## config.mk

```make
export PLATFORM = ihp-sg13g2
export DESIGN_NAME = fp_unpack_flat
export DESIGN_NICKNAME = d
export VERILOG_FILES = /design/src/rtl/fp_pkg.sv /design/src/rtl/fp_unpack_if.sv /design/src/rtl/fp_classify.sv /design/src/rtl/fp_unpack.sv /design/src/flat_wrapper.sv
export SDC_FILE = /design/constraint.sdc
export NUM_CORES = 1
export LEC_CHECK = 0
export BUFFER_PORTS_ARGS = -buffer_cell sg13g2_buf_2
export CAP_MARGIN = 20
export CORE_AREA = 20 20 165 168
export CTS_CLUSTER_SIZE = 4
export DETAILED_ROUTE_END_ITERATION = 8
export DIE_AREA = 0 0 185 188
export GPL_TIMING_DRIVEN = 0
export PLACE_DENSITY_LB_ADDON = 0.08
export SLEW_MARGIN = 10
export SYNTH_ARGS = -nofsm -noshare
export SYNTH_HDL_FRONTEND = slang
export SYNTH_SLANG_ARGS = --single-unit
```

## constraint.sdc

```tcl
create_clock -name clk -period 2.3 [get_ports clk]
set_clock_uncertainty 0.1 [all_clocks]
set_input_delay 0.23 -clock clk [delete_from_list [all_inputs] [get_ports clk]]
set_output_delay 0.23 -clock clk [all_outputs]
set_load 0.05 [all_outputs]
```

## src/rtl/fp_pkg.sv

```systemverilog
// Shared IEEE-754 single-precision constants and types for the pack/unpack datapaths.
package fp_pkg;

    localparam int FP_BIAS       = 127;
    localparam int FP_EXP_W      = 8;
    localparam int FP_FRAC_W     = 23;
    localparam int FP_EXP_INF    = 128;
    localparam int FP_EXP_DENORM = 1 - FP_BIAS;

    localparam int UNP_EXP_W   = 10;
    localparam int UNP_MANT_W  = FP_FRAC_W + 1;
    localparam int UNP_SHIFT_W = 5;

    localparam logic [FP_EXP_W-1:0] FP_EXP_MAX = '1;

    typedef struct packed {
        logic zero;
        logic denorm;
        logic inf;
        logic nan;
        logic snan;
    } fp_class_t;

    typedef enum logic [1:0] {
        UNP_IDLE,
        UNP_CLASSIFY,
        UNP_NORM,
        UNP_DONE
    } unpack_state_e;

endpackage

```

## src/rtl/fp_unpack_if.sv

```systemverilog
// Request/result bundle between an operand source and the fp_unpack block.
interface fp_unpack_if;
    import fp_pkg::*;

    logic                   start;
    logic [31:0]            operand;
    logic                   busy;
    logic                   done;
    logic                   s_out;
    logic [UNP_EXP_W-1:0]   e_out;
    logic [UNP_MANT_W-1:0]  mant_out;
    logic [UNP_SHIFT_W-1:0] norm_shift;
    logic                   is_zero;
    logic                   is_denorm;
    logic                   is_inf;
    logic                   is_nan;
    logic                   is_snan;

    modport master (
        output start, operand,
        input  busy, done, s_out, e_out, mant_out, norm_shift,
        input  is_zero, is_denorm, is_inf, is_nan, is_snan
    );

    modport slave (
        input  start, operand,
        output busy, done, s_out, e_out, mant_out, norm_shift,
        output is_zero, is_denorm, is_inf, is_nan, is_snan
    );

endinterface

```

## src/rtl/fp_classify.sv

```systemverilog
// Combinational IEEE single classifier: class flags plus initial unbiased exponent and mantissa.
module fp_classify
    import fp_pkg::*;
(
    input  logic [31:0]           word_i,
    output logic                  sign_o,
    output fp_class_t             cls_o,
    output logic [UNP_EXP_W-1:0]  exp_o,
    output logic [UNP_MANT_W-1:0] mant_o
);

    logic [FP_EXP_W-1:0]  exp_field;
    logic [FP_FRAC_W-1:0] frac_field;

    assign sign_o     = word_i[31];
    assign exp_field  = word_i[FP_FRAC_W +: FP_EXP_W];
    assign frac_field = word_i[FP_FRAC_W-1:0];

    always_comb begin
        cls_o  = '0;
        exp_o  = '0;
        mant_o = '0;
        if (exp_field == '0) begin
            if (frac_field == '0) begin
                cls_o.zero = 1'b1;
            end else begin
                // Subnormal starts at the minimum normal exponent; the caller normalizes.
                cls_o.denorm = 1'b1;
                exp_o        = UNP_EXP_W'(FP_EXP_DENORM);
                mant_o       = {1'b0, frac_field};
            end
        end else if (exp_field == FP_EXP_MAX) begin
            exp_o = UNP_EXP_W'(FP_EXP_INF);
            if (frac_field == '0) begin
                cls_o.inf = 1'b1;
                mant_o    = {1'b1, {FP_FRAC_W{1'b0}}};
            end else begin
                cls_o.nan  = 1'b1;
                cls_o.snan = ~frac_field[FP_FRAC_W-1];
                mant_o     = {1'b1, frac_field};
            end
        end else begin
            exp_o  = UNP_EXP_W'(int'(exp_field) - FP_BIAS);
            mant_o = {1'b1, frac_field};
        end
    end

endmodule

```

## src/rtl/fp_unpack.sv

```systemverilog
// Multi-cycle IEEE single unpacker; subnormals are normalized one bit per cycle.
// state    | meaning
// IDLE     | waiting for start
// CLASSIFY | decode captured operand, load result registers
// NORM     | subnormal: shift mantissa left, decrement exponent
// DONE     | result valid for one cycle; start here chains the next operand
module fp_unpack
    import fp_pkg::*;
(
    input  logic       clk,
    input  logic       rst_n,
    fp_unpack_if.slave bus
);

    unpack_state_e          state_q;
    logic [31:0]            operand_q;
    logic                   busy_q;
    logic                   done_q;
    logic                   sign_q;
    logic [UNP_EXP_W-1:0]   exp_q;
    logic [UNP_MANT_W-1:0]  mant_q;
    logic [UNP_SHIFT_W-1:0] shift_q;
    fp_class_t              cls_q;

    logic                  cls_sign;
    fp_class_t             cls;
    logic [UNP_EXP_W-1:0]  cls_exp;
    logic [UNP_MANT_W-1:0] cls_mant;

    fp_classify u_classify (
        .word_i (operand_q),
        .sign_o (cls_sign),
        .cls_o  (cls),
        .exp_o  (cls_exp),
        .mant_o (cls_mant)
    );

    always_ff @(posedge clk) begin
        if (!rst_n) begin
            state_q   <= UNP_IDLE;
            operand_q <= '0;
            busy_q    <= 1'b0;
            done_q    <= 1'b0;
            sign_q    <= 1'b0;
            exp_q     <= '0;
            mant_q    <= '0;
            shift_q   <= '0;
            cls_q     <= '0;
        end else begin
            case (state_q)
                UNP_IDLE, UNP_DONE: begin
                    done_q <= 1'b0;
                    if (bus.start) begin
                        operand_q <= bus.operand;
                        cls_q     <= '0;
                        shift_q   <= '0;
                        busy_q    <= 1'b1;
                        state_q   <= UNP_CLASSIFY;
                    end else begin
                        state_q <= UNP_IDLE;
                    end
                end
                UNP_CLASSIFY: begin
                    sign_q <= cls_sign;
                    exp_q  <= cls_exp;
                    mant_q <= cls_mant;
                    cls_q  <= cls;
                    if (cls.denorm) begin
                        state_q <= UNP_NORM;
                    end else begin
                        busy_q  <= 1'b0;
                        done_q  <= 1'b1;
                        state_q <= UNP_DONE;
                    end
                end
                UNP_NORM: begin
                    mant_q  <= {mant_q[UNP_MANT_W-2:0], 1'b0};
                    exp_q   <= exp_q - UNP_EXP_W'(1);
                    shift_q <= shift_q + UNP_SHIFT_W'(1);
                    // Bit below the leading position set means this shift lands the leading one.
                    if (mant_q[UNP_MANT_W-2]) begin
                        busy_q  <= 1'b0;
                        done_q  <= 1'b1;
                        state_q <= UNP_DONE;
                    end
                end
                default: state_q <= UNP_IDLE;
            endcase
        end
    end

    assign bus.busy       = busy_q;
    assign bus.done       = done_q;
    assign bus.s_out      = sign_q;
    assign bus.e_out      = exp_q;
    assign bus.mant_out   = mant_q;
    assign bus.norm_shift = shift_q;
    assign bus.is_zero    = cls_q.zero;
    assign bus.is_denorm  = cls_q.denorm;
    assign bus.is_inf     = cls_q.inf;
    assign bus.is_nan     = cls_q.nan;
    assign bus.is_snan    = cls_q.snan;

endmodule

```

## src/flat_wrapper.sv

```systemverilog
// flat-port wrapper written by rule: the top's interface ports become plain ports
module fp_unpack_flat import fp_pkg::*;
  (clk, rst_n, bus_start, bus_operand, bus_busy, bus_done, bus_s_out, bus_e_out, bus_mant_out, bus_norm_shift, bus_is_zero, bus_is_denorm, bus_is_inf, bus_is_nan, bus_is_snan);
  fp_unpack_if bus_i ();
  input  logic clk;
  input  logic rst_n;
  input wire logic [$bits(bus_i.start)-1:0] bus_start;
  input wire logic [$bits(bus_i.operand)-1:0] bus_operand;
  output wire logic [$bits(bus_i.busy)-1:0] bus_busy;
  output wire logic [$bits(bus_i.done)-1:0] bus_done;
  output wire logic [$bits(bus_i.s_out)-1:0] bus_s_out;
  output wire logic [$bits(bus_i.e_out)-1:0] bus_e_out;
  output wire logic [$bits(bus_i.mant_out)-1:0] bus_mant_out;
  output wire logic [$bits(bus_i.norm_shift)-1:0] bus_norm_shift;
  output wire logic [$bits(bus_i.is_zero)-1:0] bus_is_zero;
  output wire logic [$bits(bus_i.is_denorm)-1:0] bus_is_denorm;
  output wire logic [$bits(bus_i.is_inf)-1:0] bus_is_inf;
  output wire logic [$bits(bus_i.is_nan)-1:0] bus_is_nan;
  output wire logic [$bits(bus_i.is_snan)-1:0] bus_is_snan;
  assign bus_i.start = bus_start;
  assign bus_i.operand = bus_operand;
  assign bus_busy = bus_i.busy;
  assign bus_done = bus_i.done;
  assign bus_s_out = bus_i.s_out;
  assign bus_e_out = bus_i.e_out;
  assign bus_mant_out = bus_i.mant_out;
  assign bus_norm_shift = bus_i.norm_shift;
  assign bus_is_zero = bus_i.is_zero;
  assign bus_is_denorm = bus_i.is_denorm;
  assign bus_is_inf = bus_i.is_inf;
  assign bus_is_nan = bus_i.is_nan;
  assign bus_is_snan = bus_i.is_snan;
  fp_unpack u_core (.clk(clk), .rst_n(rst_n), .bus(bus_i));
endmodule
```

==> impl_results.md, run 1 <==
- Largest net degree at the start of global routing: 17
- R2R setup slack: 0.66 ns
- Cells after Synth: 468
- Sum of negative setup slack: 0 ns
- Hold Slack: 0.07037 ns
- Wl on Metal2: between 10000 and 15000 um
- GPL Wtd Cong: around 0.50
- Hold_buf cts: 0
- Most frequent cells in the layout: buf_2 (86), dfrbpq_1 (81), tiehi (81)
- CP Max Fanout: 8
- Average cell area after synthesis: about 18 sq um
- Core Util, Final: 0.5102
- Hold_sp: bus_start
- Reg2reg end: u_core.operand_q[7]$_SDFFE_PN0P_
- Num ports: 82
- # rows: 38
- Count of final setup violators: 0
- Status: finished, violations left
- H-Tree Depth: 4
- Initial Utilization: 0.3978
- Reg-to-Reg Start: u_core.state_q[0]$_SDFFE_PN0P_
- CTS buffer count: 17
- Fmax: slightly above 600 MHz
- Final WS setup: between 0.6 and 0.7 ns
- Crit start category: flop
- Metal4 wire len: between 200 and 250 um
- R2r worst-path depth: 10
- Core Box Area: between 20000 and 25000 sq um
- Vias in the first global route: slightly below 4000
- First-pass GRT wire length: 28170 um
- Worst vdd ir: 13.41 mV
- Hold path depth: 3
- Drt first-iter violations: around 160
- GRT Total Usage: 0.07192
- Synth warn: 1
- Unique cell type count in the Yosys netlist: 36
- Metal3 wire length: roughly 7500 um
- Seq/Total Area, Yosys: 0.4807
- CP Data Arrival Time: ~1.7 ns
- Slew @ Worst Pin: around 0.3 ns
- Syn Std Cell Area: between 8000 and 9000 sq um
- Die width: ~190 um
- Vias/cell: 5.453
- Ratio of cells with drive above 1 in the final layout: 0.1805
- Max cap viols: 0
- Final min period: 1.636 ns
- Synth top area share: 0.4807
- Full die area: 34780 sq um
- # nets final: slightly above 700
- Port bufs: 80
- Most common cell after layout, fill and taps aside: buf_2
- Crit. End Element: flop
- Placement Setup Slack: approximately 0.63 ns
- Total grt overflow: 0
- Max-fanout violation count: 1
- CP required: approximately 2.4 ns
- Final hold vios: 0
- Failing checks: max-fanout violations
- WHS Endpoint: u_core.bus.busy$_SDFFE_PN0P_
- Total wire length: 17920 um
- Via count of the routed design: between 3000 and 4000
- Drt pass-1 iters: 4
- RSZ-0062 raised after global routing: no
- Die height: 188 um
- Crit share post-route: 0.7115
- Well tap count: 0
- Worst skew pair latency: approximately 0.29 ns
- Worst slew margin: 0.8815
- Register area: between 3000 and 4000 sq um
- Total power: around 5.3 mW
- Remaining DRCs: 0
- HPWL Detailed: about 14000 um
- Seq cells post-synth: around 80
- Area occupied by multi-input gates: 3856 sq um
- Synth area leader: dfrbpq_1
- Pins Over Slew Limit: 0
- Synth top area cells: dfrbpq_1 (48%), mux2_1 (17%), nor2_1 (6.2%)
- Reg clk slew, reported paths: about 0.03 ns
- TritonCTS clock tree: done
- WL/cell: about 26 um
- Final ANT Viol Nets: 0
- Initial antenna violation count: 0
- Area Growth Syn to Fin: 28.26%
- Post-CTS sizing: 0
- Clock net sink count: 81
- Fillcell total: 1224
- Diode count: 0
- Clock Root Buffer: buf_8
- Hold Path Class: primary input to flop
- Max clock buf depth: 2
- PD cells: between 500 and 600 nW/um^2
- Crit path kind: flop to flop
- Post-CTS Setup Repair Bufs: 0
- Leakage: 694.2 nW
[cells by family after synthesis]
| group | share of synthesized area |
|---|---|
| simple gates | 0.2136 |
| compound gates | 0.06108 |
| xor+xnor | 0.02286 |
| buf+inv | 0.05143 |
| flops | 0.4807 |
| other cells | 0.0008791 |
| mux | 0.1695 |
[flip-flops by register name, indices dropped and copies added, names as in the netlist]
name,count
u_core.operand_q,32
u_core.bus.norm_shift,5
u_core.bus.is_nan,1
u_core.state_q,2
u_core.bus.is_snan,1
u_core.bus.is_zero,1
u_core.bus.s_out,1
u_core.bus.e_out,10
u_core.bus.done,1
u_core.bus.is_denorm,1
u_core.bus.is_inf,1
u_core.bus.mant_out,24
u_core.bus.busy,1
[worst max path at each step]
stage               cells past startpoint  slack, ns                              start                                end
floorplan                               5       1.07   u_core.bus.e_out[0]$_SDFFE_PN0P_   u_core.bus.e_out[9]$_SDFFE_PN0P_
global placement                        5       0.80  u_core.operand_q[11]$_SDFFE_PN0P_   u_core.bus.e_out[7]$_SDFFE_PN0P_
detailed placement                     10       0.63     u_core.state_q[0]$_SDFFE_PN0P_   u_core.operand_q[7]$_SDFFE_PN0P_
CTS                                    10       0.62     u_core.state_q[0]$_SDFFE_PN0P_   u_core.operand_q[7]$_SDFFE_PN0P_
global route                           10       0.50     u_core.state_q[0]$_SDFFE_PN0P_  u_core.operand_q[16]$_SDFFE_PN0P_
finish                                 10       0.66     u_core.state_q[0]$_SDFFE_PN0P_   u_core.operand_q[7]$_SDFFE_PN0P_
[where the power goes]
| part | switching (mW) | total [mW] | internal (mW) |
|---|---|---|---|
| Sequential | 0.150 | 2.36 | 2.21 |
| Clock | 0.476 | 1.54 | 1.06 |
| Combinational | 0.794 | 1.40 | 0.605 |
[metrics by stage]
stage | cell area (sq um) | std cells
finish | 10590 | 687
global route | 10590 | 687
CTS | 10590 | 687
detailed placement | 9758 | 655
global placement | 9562 | 628
floorplan | 8836 | 548
[Yosys cell counts]
cell type	n
dfrbpq_1	81
mux2_1	76
nor2_1	71
and2_1	34
nor3_1	31
a21oi_1	24
o21ai_1	22
nand2_1	19
buf_1	17
inv_1	10
xor2_1	10
nand3_1	8
nor4_1	8
buf_2	6
buf_8	6
nand2b_1	5
a22oi_1	4
nand4_1	4
or2_1	4
a221oi_1	3
buf_4	3
nor4_2	3
xnor2_1	3
and3_1	2
nand2_2	2
or4_1	2
and4_1	1
inv_2	1
mux2_2	1
nor2b_1	1
nor2b_2	1
nor3_2	1
or2_2	1
or3_2	1
or4_2	1
tiehi	1
[metal layers]
layer | track usage | up-vias | share of wire
Metal1 | - | 2033 | -
Metal4 | 0 | 0 | 0.013
Metal5 | 0 | - | 0
Metal3 | 0.1069 | 50 | 0.42
Metal2 | 0.1893 | 1663 | 0.57
[critical path, cell delays in order (launching register included)]
cell	delay, ns
dfrbpq_1	0.21
inv_1	0.09
nand2_1	0.06
buf_2	0.09
buf_1	0.15
nand3_1	0.08
buf_4	0.14
buf_8	0.09
buf_1	0.23
mux2_1	0.22
and2_1	0.07
[area by class of cell]
| class | instances | area share |
|---|---|---|
| Buffer | 32 | 0.03427 |
| Timing Repair Buffer | 107 | 0.08705 |
| Clock buffer | 17 | 0.07077 |
| Clock inverter | 15 | 0.007711 |
| Inverter | 11 | 0.005826 |
| Multi-Input combinational cell | 343 | 0.3641 |
| Sequential cell | 81 | 0.3747 |
| Tie cell | 81 | 0.05552 |
Power figures use the tool's default switching activity.
==> run 2, diff against run 1 <==
==> constraint.sdc (replaced) <==
create_clock -name clk -period 1.7 [get_ports clk]
set_clock_uncertainty 0.1 [all_clocks]
set_input_delay 0.17 -clock clk [delete_from_list [all_inputs] [get_ports clk]]
set_output_delay 0.17 -clock clk [all_outputs]
set_load 0.05 [all_outputs]
==> run 2 against run 1 <==
Net effect:
- the run still ends with max-fanout violations unresolved
- via count rose by 1.2%
- core utilization rose by 0.24 points
- maximum frequency up 6.1%
- cell count is 0.58% higher
- power rose by 36%
- sequential share of layout area decreased by 0.17 points
- critical endpoint is now u_core.bus.mant_out[18]$_SDFFE_PN0P_
==> impl_results.md, run 2 (synthesis gave the netlist of run 1 again) <==
- WL/cell: 26.11 um (+0.11%)
- Max incr delay on CP: 0.22 ns (about the same)
- Fmax: 648.3 MHz (+6.1%)
- CP max stage cell: dfrbpq_1
- Final WS setup: 0.1575 ns (-0.5061 ns)
- HPWL Detailed: 14460 um (unchanged)
- Clock Root Buffer: buf_8
- Leakage: 691.4 nW (-0.40%)
- Pins Over Slew Limit: 0 (unchanged)
- H-Tree Depth: 4 (unchanged)
- Fin area: 10640 sq um (+0.46%)
- CTS buffer count: 17 (unchanged)
- Total power: 7.194 mW (+36%)
- Num ports: 82 (unchanged)
- Worst vdd ir: 23.13 mV (+72%)
- Die width: 185 um (unchanged)
- Crit start category: flop
- Crit path kind: flop to flop
- Slew @ Worst Pin: 0.2973 ns (+0.0001080 ns)
- Full die area: 34780 sq um (unchanged)
- Hold Slack: 0.03677 ns (-0.03360 ns)
- Core Util, Final: 0.5126 (+0.002361)
- Most frequent cells in the layout: buf_2 (92), dfrbpq_1 (81), tiehi (81)
- Via count of the routed design: 3792 (+1.2%)
- Largest net degree at the start of global routing: 17 (unchanged)
- Drt pass-1 iters: 4 (unchanged)
- Placed Instance Area: 9758 sq um (unchanged)
- Port bufs: 80 (unchanged)
- Status: finished, violations left
- Hold path depth: 3 (unchanged)
- Crit. path cell count: 8 (-2)
- Remaining DRCs: 0 (unchanged)
- Worst slew margin: 0.8814 (about the same)
- Most common cell after layout, fill and taps aside: buf_2
- Bufs and invs on worst path: 6 (unchanged)
- R2r worst-path depth: 8 (-2)
- Diode count: 0 (unchanged)
- GPL Wtd Cong: 0.4981 (unchanged)
- Crit. End Element: flop
- Vias/cell: 5.488 (+0.64%)
- # nets final: 713 (+0.56%)
- Area Growth Syn to Fin: 28.86%
- Initial Utilization: 0.3978 (unchanged)
- Final hold vios: 0 (unchanged)
- Fillcell total: 1223 (-0.082%)
- Worst skew pair latency: 0.29 ns (about the same)
- Final ANT Viol Nets: 0 (unchanged)
- Largest Register: u_core.operand_q
- Most used cell, CP: buf_1
- Register area: 3968 sq um (unchanged)
- Max reg flops: 32 (unchanged)
- Total wire length: 18040 um (+0.69%)
- Failing checks: max-fanout violations
- Placement Setup Slack: 0.03111 ns (-0.6000 ns)
- Max clock buf depth: 2 (unchanged)
- TritonCTS clock tree: done
- Drt first-iter violations: 177 (+11%)
- Die height: 188 um (unchanged)
- Max-fanout violation count: 1 (unchanged)
- Ratio of cells with drive above 1 in the final layout: 0.1881 (+0.007638)
- Vias in the first global route: 3961 (+0.076%)
- CP Data Arrival Time: 1.60 ns (-0.12 ns)
- # rows: 38 (unchanged)
- RSZ-0062 raised after global routing: no
- CP Max Fanout: 8 (unchanged)
- Count of final setup violators: 0 (unchanged)
- Area occupied by multi-input gates: 3856 sq um (unchanged)
- First-pass GRT wire length: 28170 um (unchanged)
- Hold Path Class: primary input to flop
- Clock net sink count: 81 (unchanged)
- CP cell instances: buf_8 -> buf_1 -> buf_1 -> buf_1 -> buf_1 -> buf_1 -> nor2_1 -> nor3_1
- Well tap count: 0 (unchanged)
- Crit share post-route: 0.9073 (+0.1959)
- Critical path's top delay family: buffers and inverters
- Placed insts: 655 (unchanged)
- Total grt overflow: 0 (unchanged)
- GRT Total Usage: 0.07192 (unchanged)
- PD cells: 676.3 nW/um^2 (+35%)
- Sum of negative setup slack: 0 ns (unchanged)
- Final min period: 1.542 ns (-0.09394 ns)
- Max cap viols: 0 (unchanged)
- CP required: 1.76 ns (-0.62 ns)
- Core Box Area: 20750 sq um (unchanged)
- Initial antenna violation count: 0 (unchanged)
- Reg clk slew, reported paths: 0.03 ns (about the same)
- Non-filler cells, final: 691 (+0.58%)
==> run 2: cell count changes in the layout (fill, tap and decap cells not counted), sizes merged <==
cell         delta
buf             +3
dlygate4sd3     +1
==> run 2: worst paths after layout <==
path | start | end | slack [ns]
setup / recovery | u_core.state_q[0]$_SDFFE_PN0P_ | u_core.bus.mant_out[18]$_SDFFE_PN0P_ | 0.16
hold / removal | bus_operand[9] | u_core.operand_q[9]$_SDFFE_PN0P_ | 0.04
hold reg to reg | u_core.operand_q[31]$_SDFFE_PN0P_ | u_core.bus.s_out$_SDFFE_PN0P_ | 0.19
setup reg to reg | u_core.state_q[0]$_SDFFE_PN0P_ | u_core.bus.mant_out[18]$_SDFFE_PN0P_ | 0.16
==> run 2: cell type report <==
type / instances / share of cell area
Clock inverter: 15 / 0.007675
Tie cell: 81 / 0.05526
Multi-Input combinational cell: 343 / 0.3624
Inverter: 11 / 0.005799
Sequential cell: 81 / 0.3730
Buffer: 32 / 0.03411
Clock buffer: 17 / 0.07044
Timing Repair Buffer: 111 / 0.09125
==> run 2: metal layers <==
layer   routed length, um  global-route usage
Metal5                  0                   0
Metal4                237                   0
Metal3               7590              0.1069
Metal2              10210              0.1893
==> run 2: tightest hold or removal path: cells and delay by family <==
| kind | cells | cell delay [ns] |
|---|---|---|
| muxes | 1 | 0.10 |
| buffers and inverters | 1 | 0.06 |
| and+or+nand+nor | 1 | 0.07 |
==> run 2: where the power goes <==
| group | internal (mW) | total [mW] | switching, mW |
|---|---|---|---|
| Combinational | 0.832 | 1.91 | 1.08 |
| Clock | 1.43 | 2.08 | 0.649 |
| Sequential | 2.99 | 3.20 | 0.204 |
==> run 2: what timing repair did <==
| item | in CTS | in global routing |
|---|---|---|
| hold endpoints to repair | 1 | 0 |
| gates resized for setup | 0 | 5 |
| endpoints found under the setup margin | 0 | 27 |
| setup buffers | 0 | 3 |
| hold buffers | 1 | 0 |
==> run 3, diff against run 2 <==
--- a/config.mk
+++ b/config.mk
@@ -7,10 +7,9 @@
 export LEC_CHECK = 0
 export BUFFER_PORTS_ARGS = -buffer_cell sg13g2_buf_2
 export CAP_MARGIN = 20
-export CORE_AREA = 20 20 165 168
-export CTS_CLUSTER_SIZE = 4
+export CORE_AREA = 17 17 162 165
 export DETAILED_ROUTE_END_ITERATION = 8
-export DIE_AREA = 0 0 185 188
+export DIE_AREA = 0 0 179 182
 export GPL_TIMING_DRIVEN = 0
 export PLACE_DENSITY_LB_ADDON = 0.08
 export SLEW_MARGIN = 10
==> constraint.sdc (replaced) <==
create_clock -name clk -period 1.78 [get_ports clk]
set_clock_uncertainty 0.1 [all_clocks]
set_input_delay 0.178 -clock clk [delete_from_list [all_inputs] [get_ports clk]]
set_output_delay 0.178 -clock clk [all_outputs]
set_load 0.05 [all_outputs]
==> run 3 against run 2 <==
Net effect:
- critical path type unchanged
- via count is 1.2% higher
- cell count is 0.43% lower
- the flow still finishes with violations (max-fanout violations)
- hold slack better by 0.0081 ns
- power is 4.6% lower
==> impl_results.md, run 3 (synthesis gave the netlist of run 1 again) <==
- Port bufs: 80 (unchanged)
- Critical Path Start: u_core.state_q[0]$_SDFFE_PN0P_
- Crit share post-route: 0.9254 (+0.01808)
- CP Data Arrival Time: 1.73 ns (+0.13 ns)
- Diode count: 0 (unchanged)
- Pins Over Slew Limit: 0 (unchanged)
- Core Box Area: 20750 sq um (unchanged)
- Status: finished, violations left
- Initial Utilization: 0.3978 (unchanged)
- Hold Slack: 0.04484 ns (+0.008078 ns)
- Max cap viols: 0 (unchanged)
- R2R setup slack: 0.13 ns (-0.02 ns)
- Most used cell, CP: buf_1
- Most frequent cells in the layout: buf_2 (88), dfrbpq_1 (81), tiehi (81)
- Count of final setup violators: 0 (unchanged)
- Max clock buf depth: 2 (unchanged)
- Clock net sink count: 81 (unchanged)
- HPWL Detailed: 14080 um (-2.6%)
- First-pass GRT wire length: 27620 um (-2.0%)
- Total power: 6.866 mW (-4.6%)
- Largest net degree at the start of global routing: 17 (unchanged)
- Worst vdd ir: 6.180 mV (-73%)
- Area Growth Syn to Fin: 28.51%
- Slew @ Worst Pin: 0.3148 ns (+0.01749 ns)
- Via count of the routed design: 3838 (+1.2%)
- CP required: 1.86 ns (+0.10 ns)
- Leakage: 695.5 nW (+0.60%)
- Final hold vios: 0 (unchanged)
- Hold Path Class: primary input to flop
- TritonCTS clock tree: done
- Placed insts: 655 (unchanged)
- Placement Setup Slack: 0.09911 ns (+0.06799 ns)
- RSZ-0062 raised after global routing: no
- H-Tree Depth: 4 (unchanged)
- Full die area: 32580 sq um (-6.3%)
- Ratio of cells with drive above 1 in the final layout: 0.1831 (-0.004994)
- Remaining DRCs: 0 (unchanged)
- Worst skew pair latency: 0.29 ns (about the same)
- CP max stage cell: mux2_2
- Reg2reg end: u_core.operand_q[24]$_SDFFE_PN0P_
- Vias in the first global route: 3872 (-2.2%)
- Die width: 179 um (-3.2%)
- Crit. End Element: flop
- Total wire length: 18040 um (about the same)
- PD cells: 647.2 nW/um^2 (-4.3%)
- Failing checks: max-fanout violations
- CP cell instances: inv_1 -> nand2_1 -> buf_2 -> buf_1 -> nand3_1 -> buf_4 -> buf_8 -> buf_1 -> mux2_2 -> and2_1
- CP Max Fanout: 8 (unchanged)
- CTS buffer count: 17 (unchanged)
- Worst slew margin: 0.8744 (-0.006975)
- Fmax: 607.1 MHz (-6.4%)
- Sum of negative setup slack: 0 ns (unchanged)
- Die height: 182 um (-3.2%)
- Clock Root Buffer: buf_8
- Num ports: 82 (unchanged)
- # nets final: 710 (-0.42%)
- Crit start category: flop
- Final ANT Viol Nets: 0 (unchanged)
- WL/cell: 26.22 um (+0.41%)
- Max-fanout violation count: 1 (unchanged)
- # rows: 38 (unchanged)
- Total grt overflow: 0 (unchanged)
- Final WS setup: 0.1328 ns (-0.02477 ns)
- Post-CTS Setup Repair Bufs: 0 (unchanged)
- Crit path kind: flop to flop
- Largest Register: u_core.operand_q
- Drt pass-1 iters: 4 (unchanged)
- Initial antenna violation count: 0 (unchanged)
- Reg clk slew, reported paths: 0.03 ns (about the same)
- GPL Wtd Cong: 0.4877 (-2.1%)
- Worst Setup EP: u_core.operand_q[24]$_SDFFE_PN0P_
- Most common cell after layout, fill and taps aside: buf_2
- GRT Total Usage: 0.07613 (+0.004208)
- Well tap count: 0 (unchanged)
- Max reg flops: 32 (unchanged)
- Drt first-iter violations: 169 (-4.5%)
- Max incr delay on CP: 0.23 ns (about the same)
- Final min period: 1.647 ns (+0.1048 ns)
- Vias/cell: 5.578 (+1.7%)
- R2r worst-path depth: 10 (+2)
- Reg-to-Reg Start: u_core.state_q[0]$_SDFFE_PN0P_
- Non-filler cells, final: 688 (-0.43%)
-- run 3: worst min path at each step --
stage / cells past startpoint / start / slack [ns] / end
6_report: 3 / bus_operand[14] / 0.04 / u_core.operand_q[14]$_SDFFE_PN0P_
5_1_grt: 3 / bus_operand[5] / 0.02 / u_core.operand_q[5]$_SDFFE_PN0P_
4_1_cts: 3 / bus_operand[14] / 0.02 / u_core.operand_q[14]$_SDFFE_PN0P_
3_5_place_dp: 2 / u_core.operand_q[31]$_SDFFE_PN0P_ / 0.18 / u_core.bus.s_out$_SDFFE_PN0P_
3_3_place_gp: 2 / u_core.bus.is_snan$_SDFFE_PN0P_ / 0.19 / u_core.bus.is_snan$_SDFFE_PN0P_
2_1_floorplan: 2 / u_core.operand_q[31]$_SDFFE_PN0P_ / 0.17 / u_core.bus.s_out$_SDFFE_PN0P_
-- run 3: area by class of cell --
class	count	area (sq um)
fillers	1210	10140
plain buffers	32	362.9
clock buffers	17	749.3
multi-input cells	343	3856
inverters	11	61.69
flip-flops and latches	81	3968
tie cells	81	587.9
repair buffers	108	941.7
clock inverters	15	81.65
-- run 3: worst max-delay path, delay by kind of cell (launching register included) --
kind / cells / cell delay, ns
buf+inv: 6 / 0.78
mux: 1 / 0.23
simple gates: 3 / 0.22
flops: 1 / 0.21
-- run 3: repair_timing --
| action | in CTS | in global routing |
|---|---|---|
| hold buffers | 1 | 0 |
| endpoints found under the hold margin | 1 | 0 |
| setup endpoints to repair | 0 | 13 |
| resized for setup | 0 | 2 |
-- run 3: per-layer routing --
metal | routed length, um | GRT usage | vias up
Metal3 | 7296 | 0.1117 | 105
Metal5 | 0 | 0 | -
Metal4 | 651 | 0 | 0
Metal1 | - | - | 2030
Metal2 | 10090 | 0.2016 | 1703
-- run 3: through the flow --
step / utilization / instance area [sq um]
after floorplan: - / 8836
after global placement: 0.4607 / 9562
after detailed placement: 0.4702 / 9758
after CTS: 0.5110 / 10610
after global routing: 0.5112 / 10610
final: 0.5112 / 10610
-- run 3: power by group --
part	internal (mW)	switching (mW)
clock network	1.37	0.619
registers	2.86	0.198
logic	0.785	1.04
total	5.01	1.85
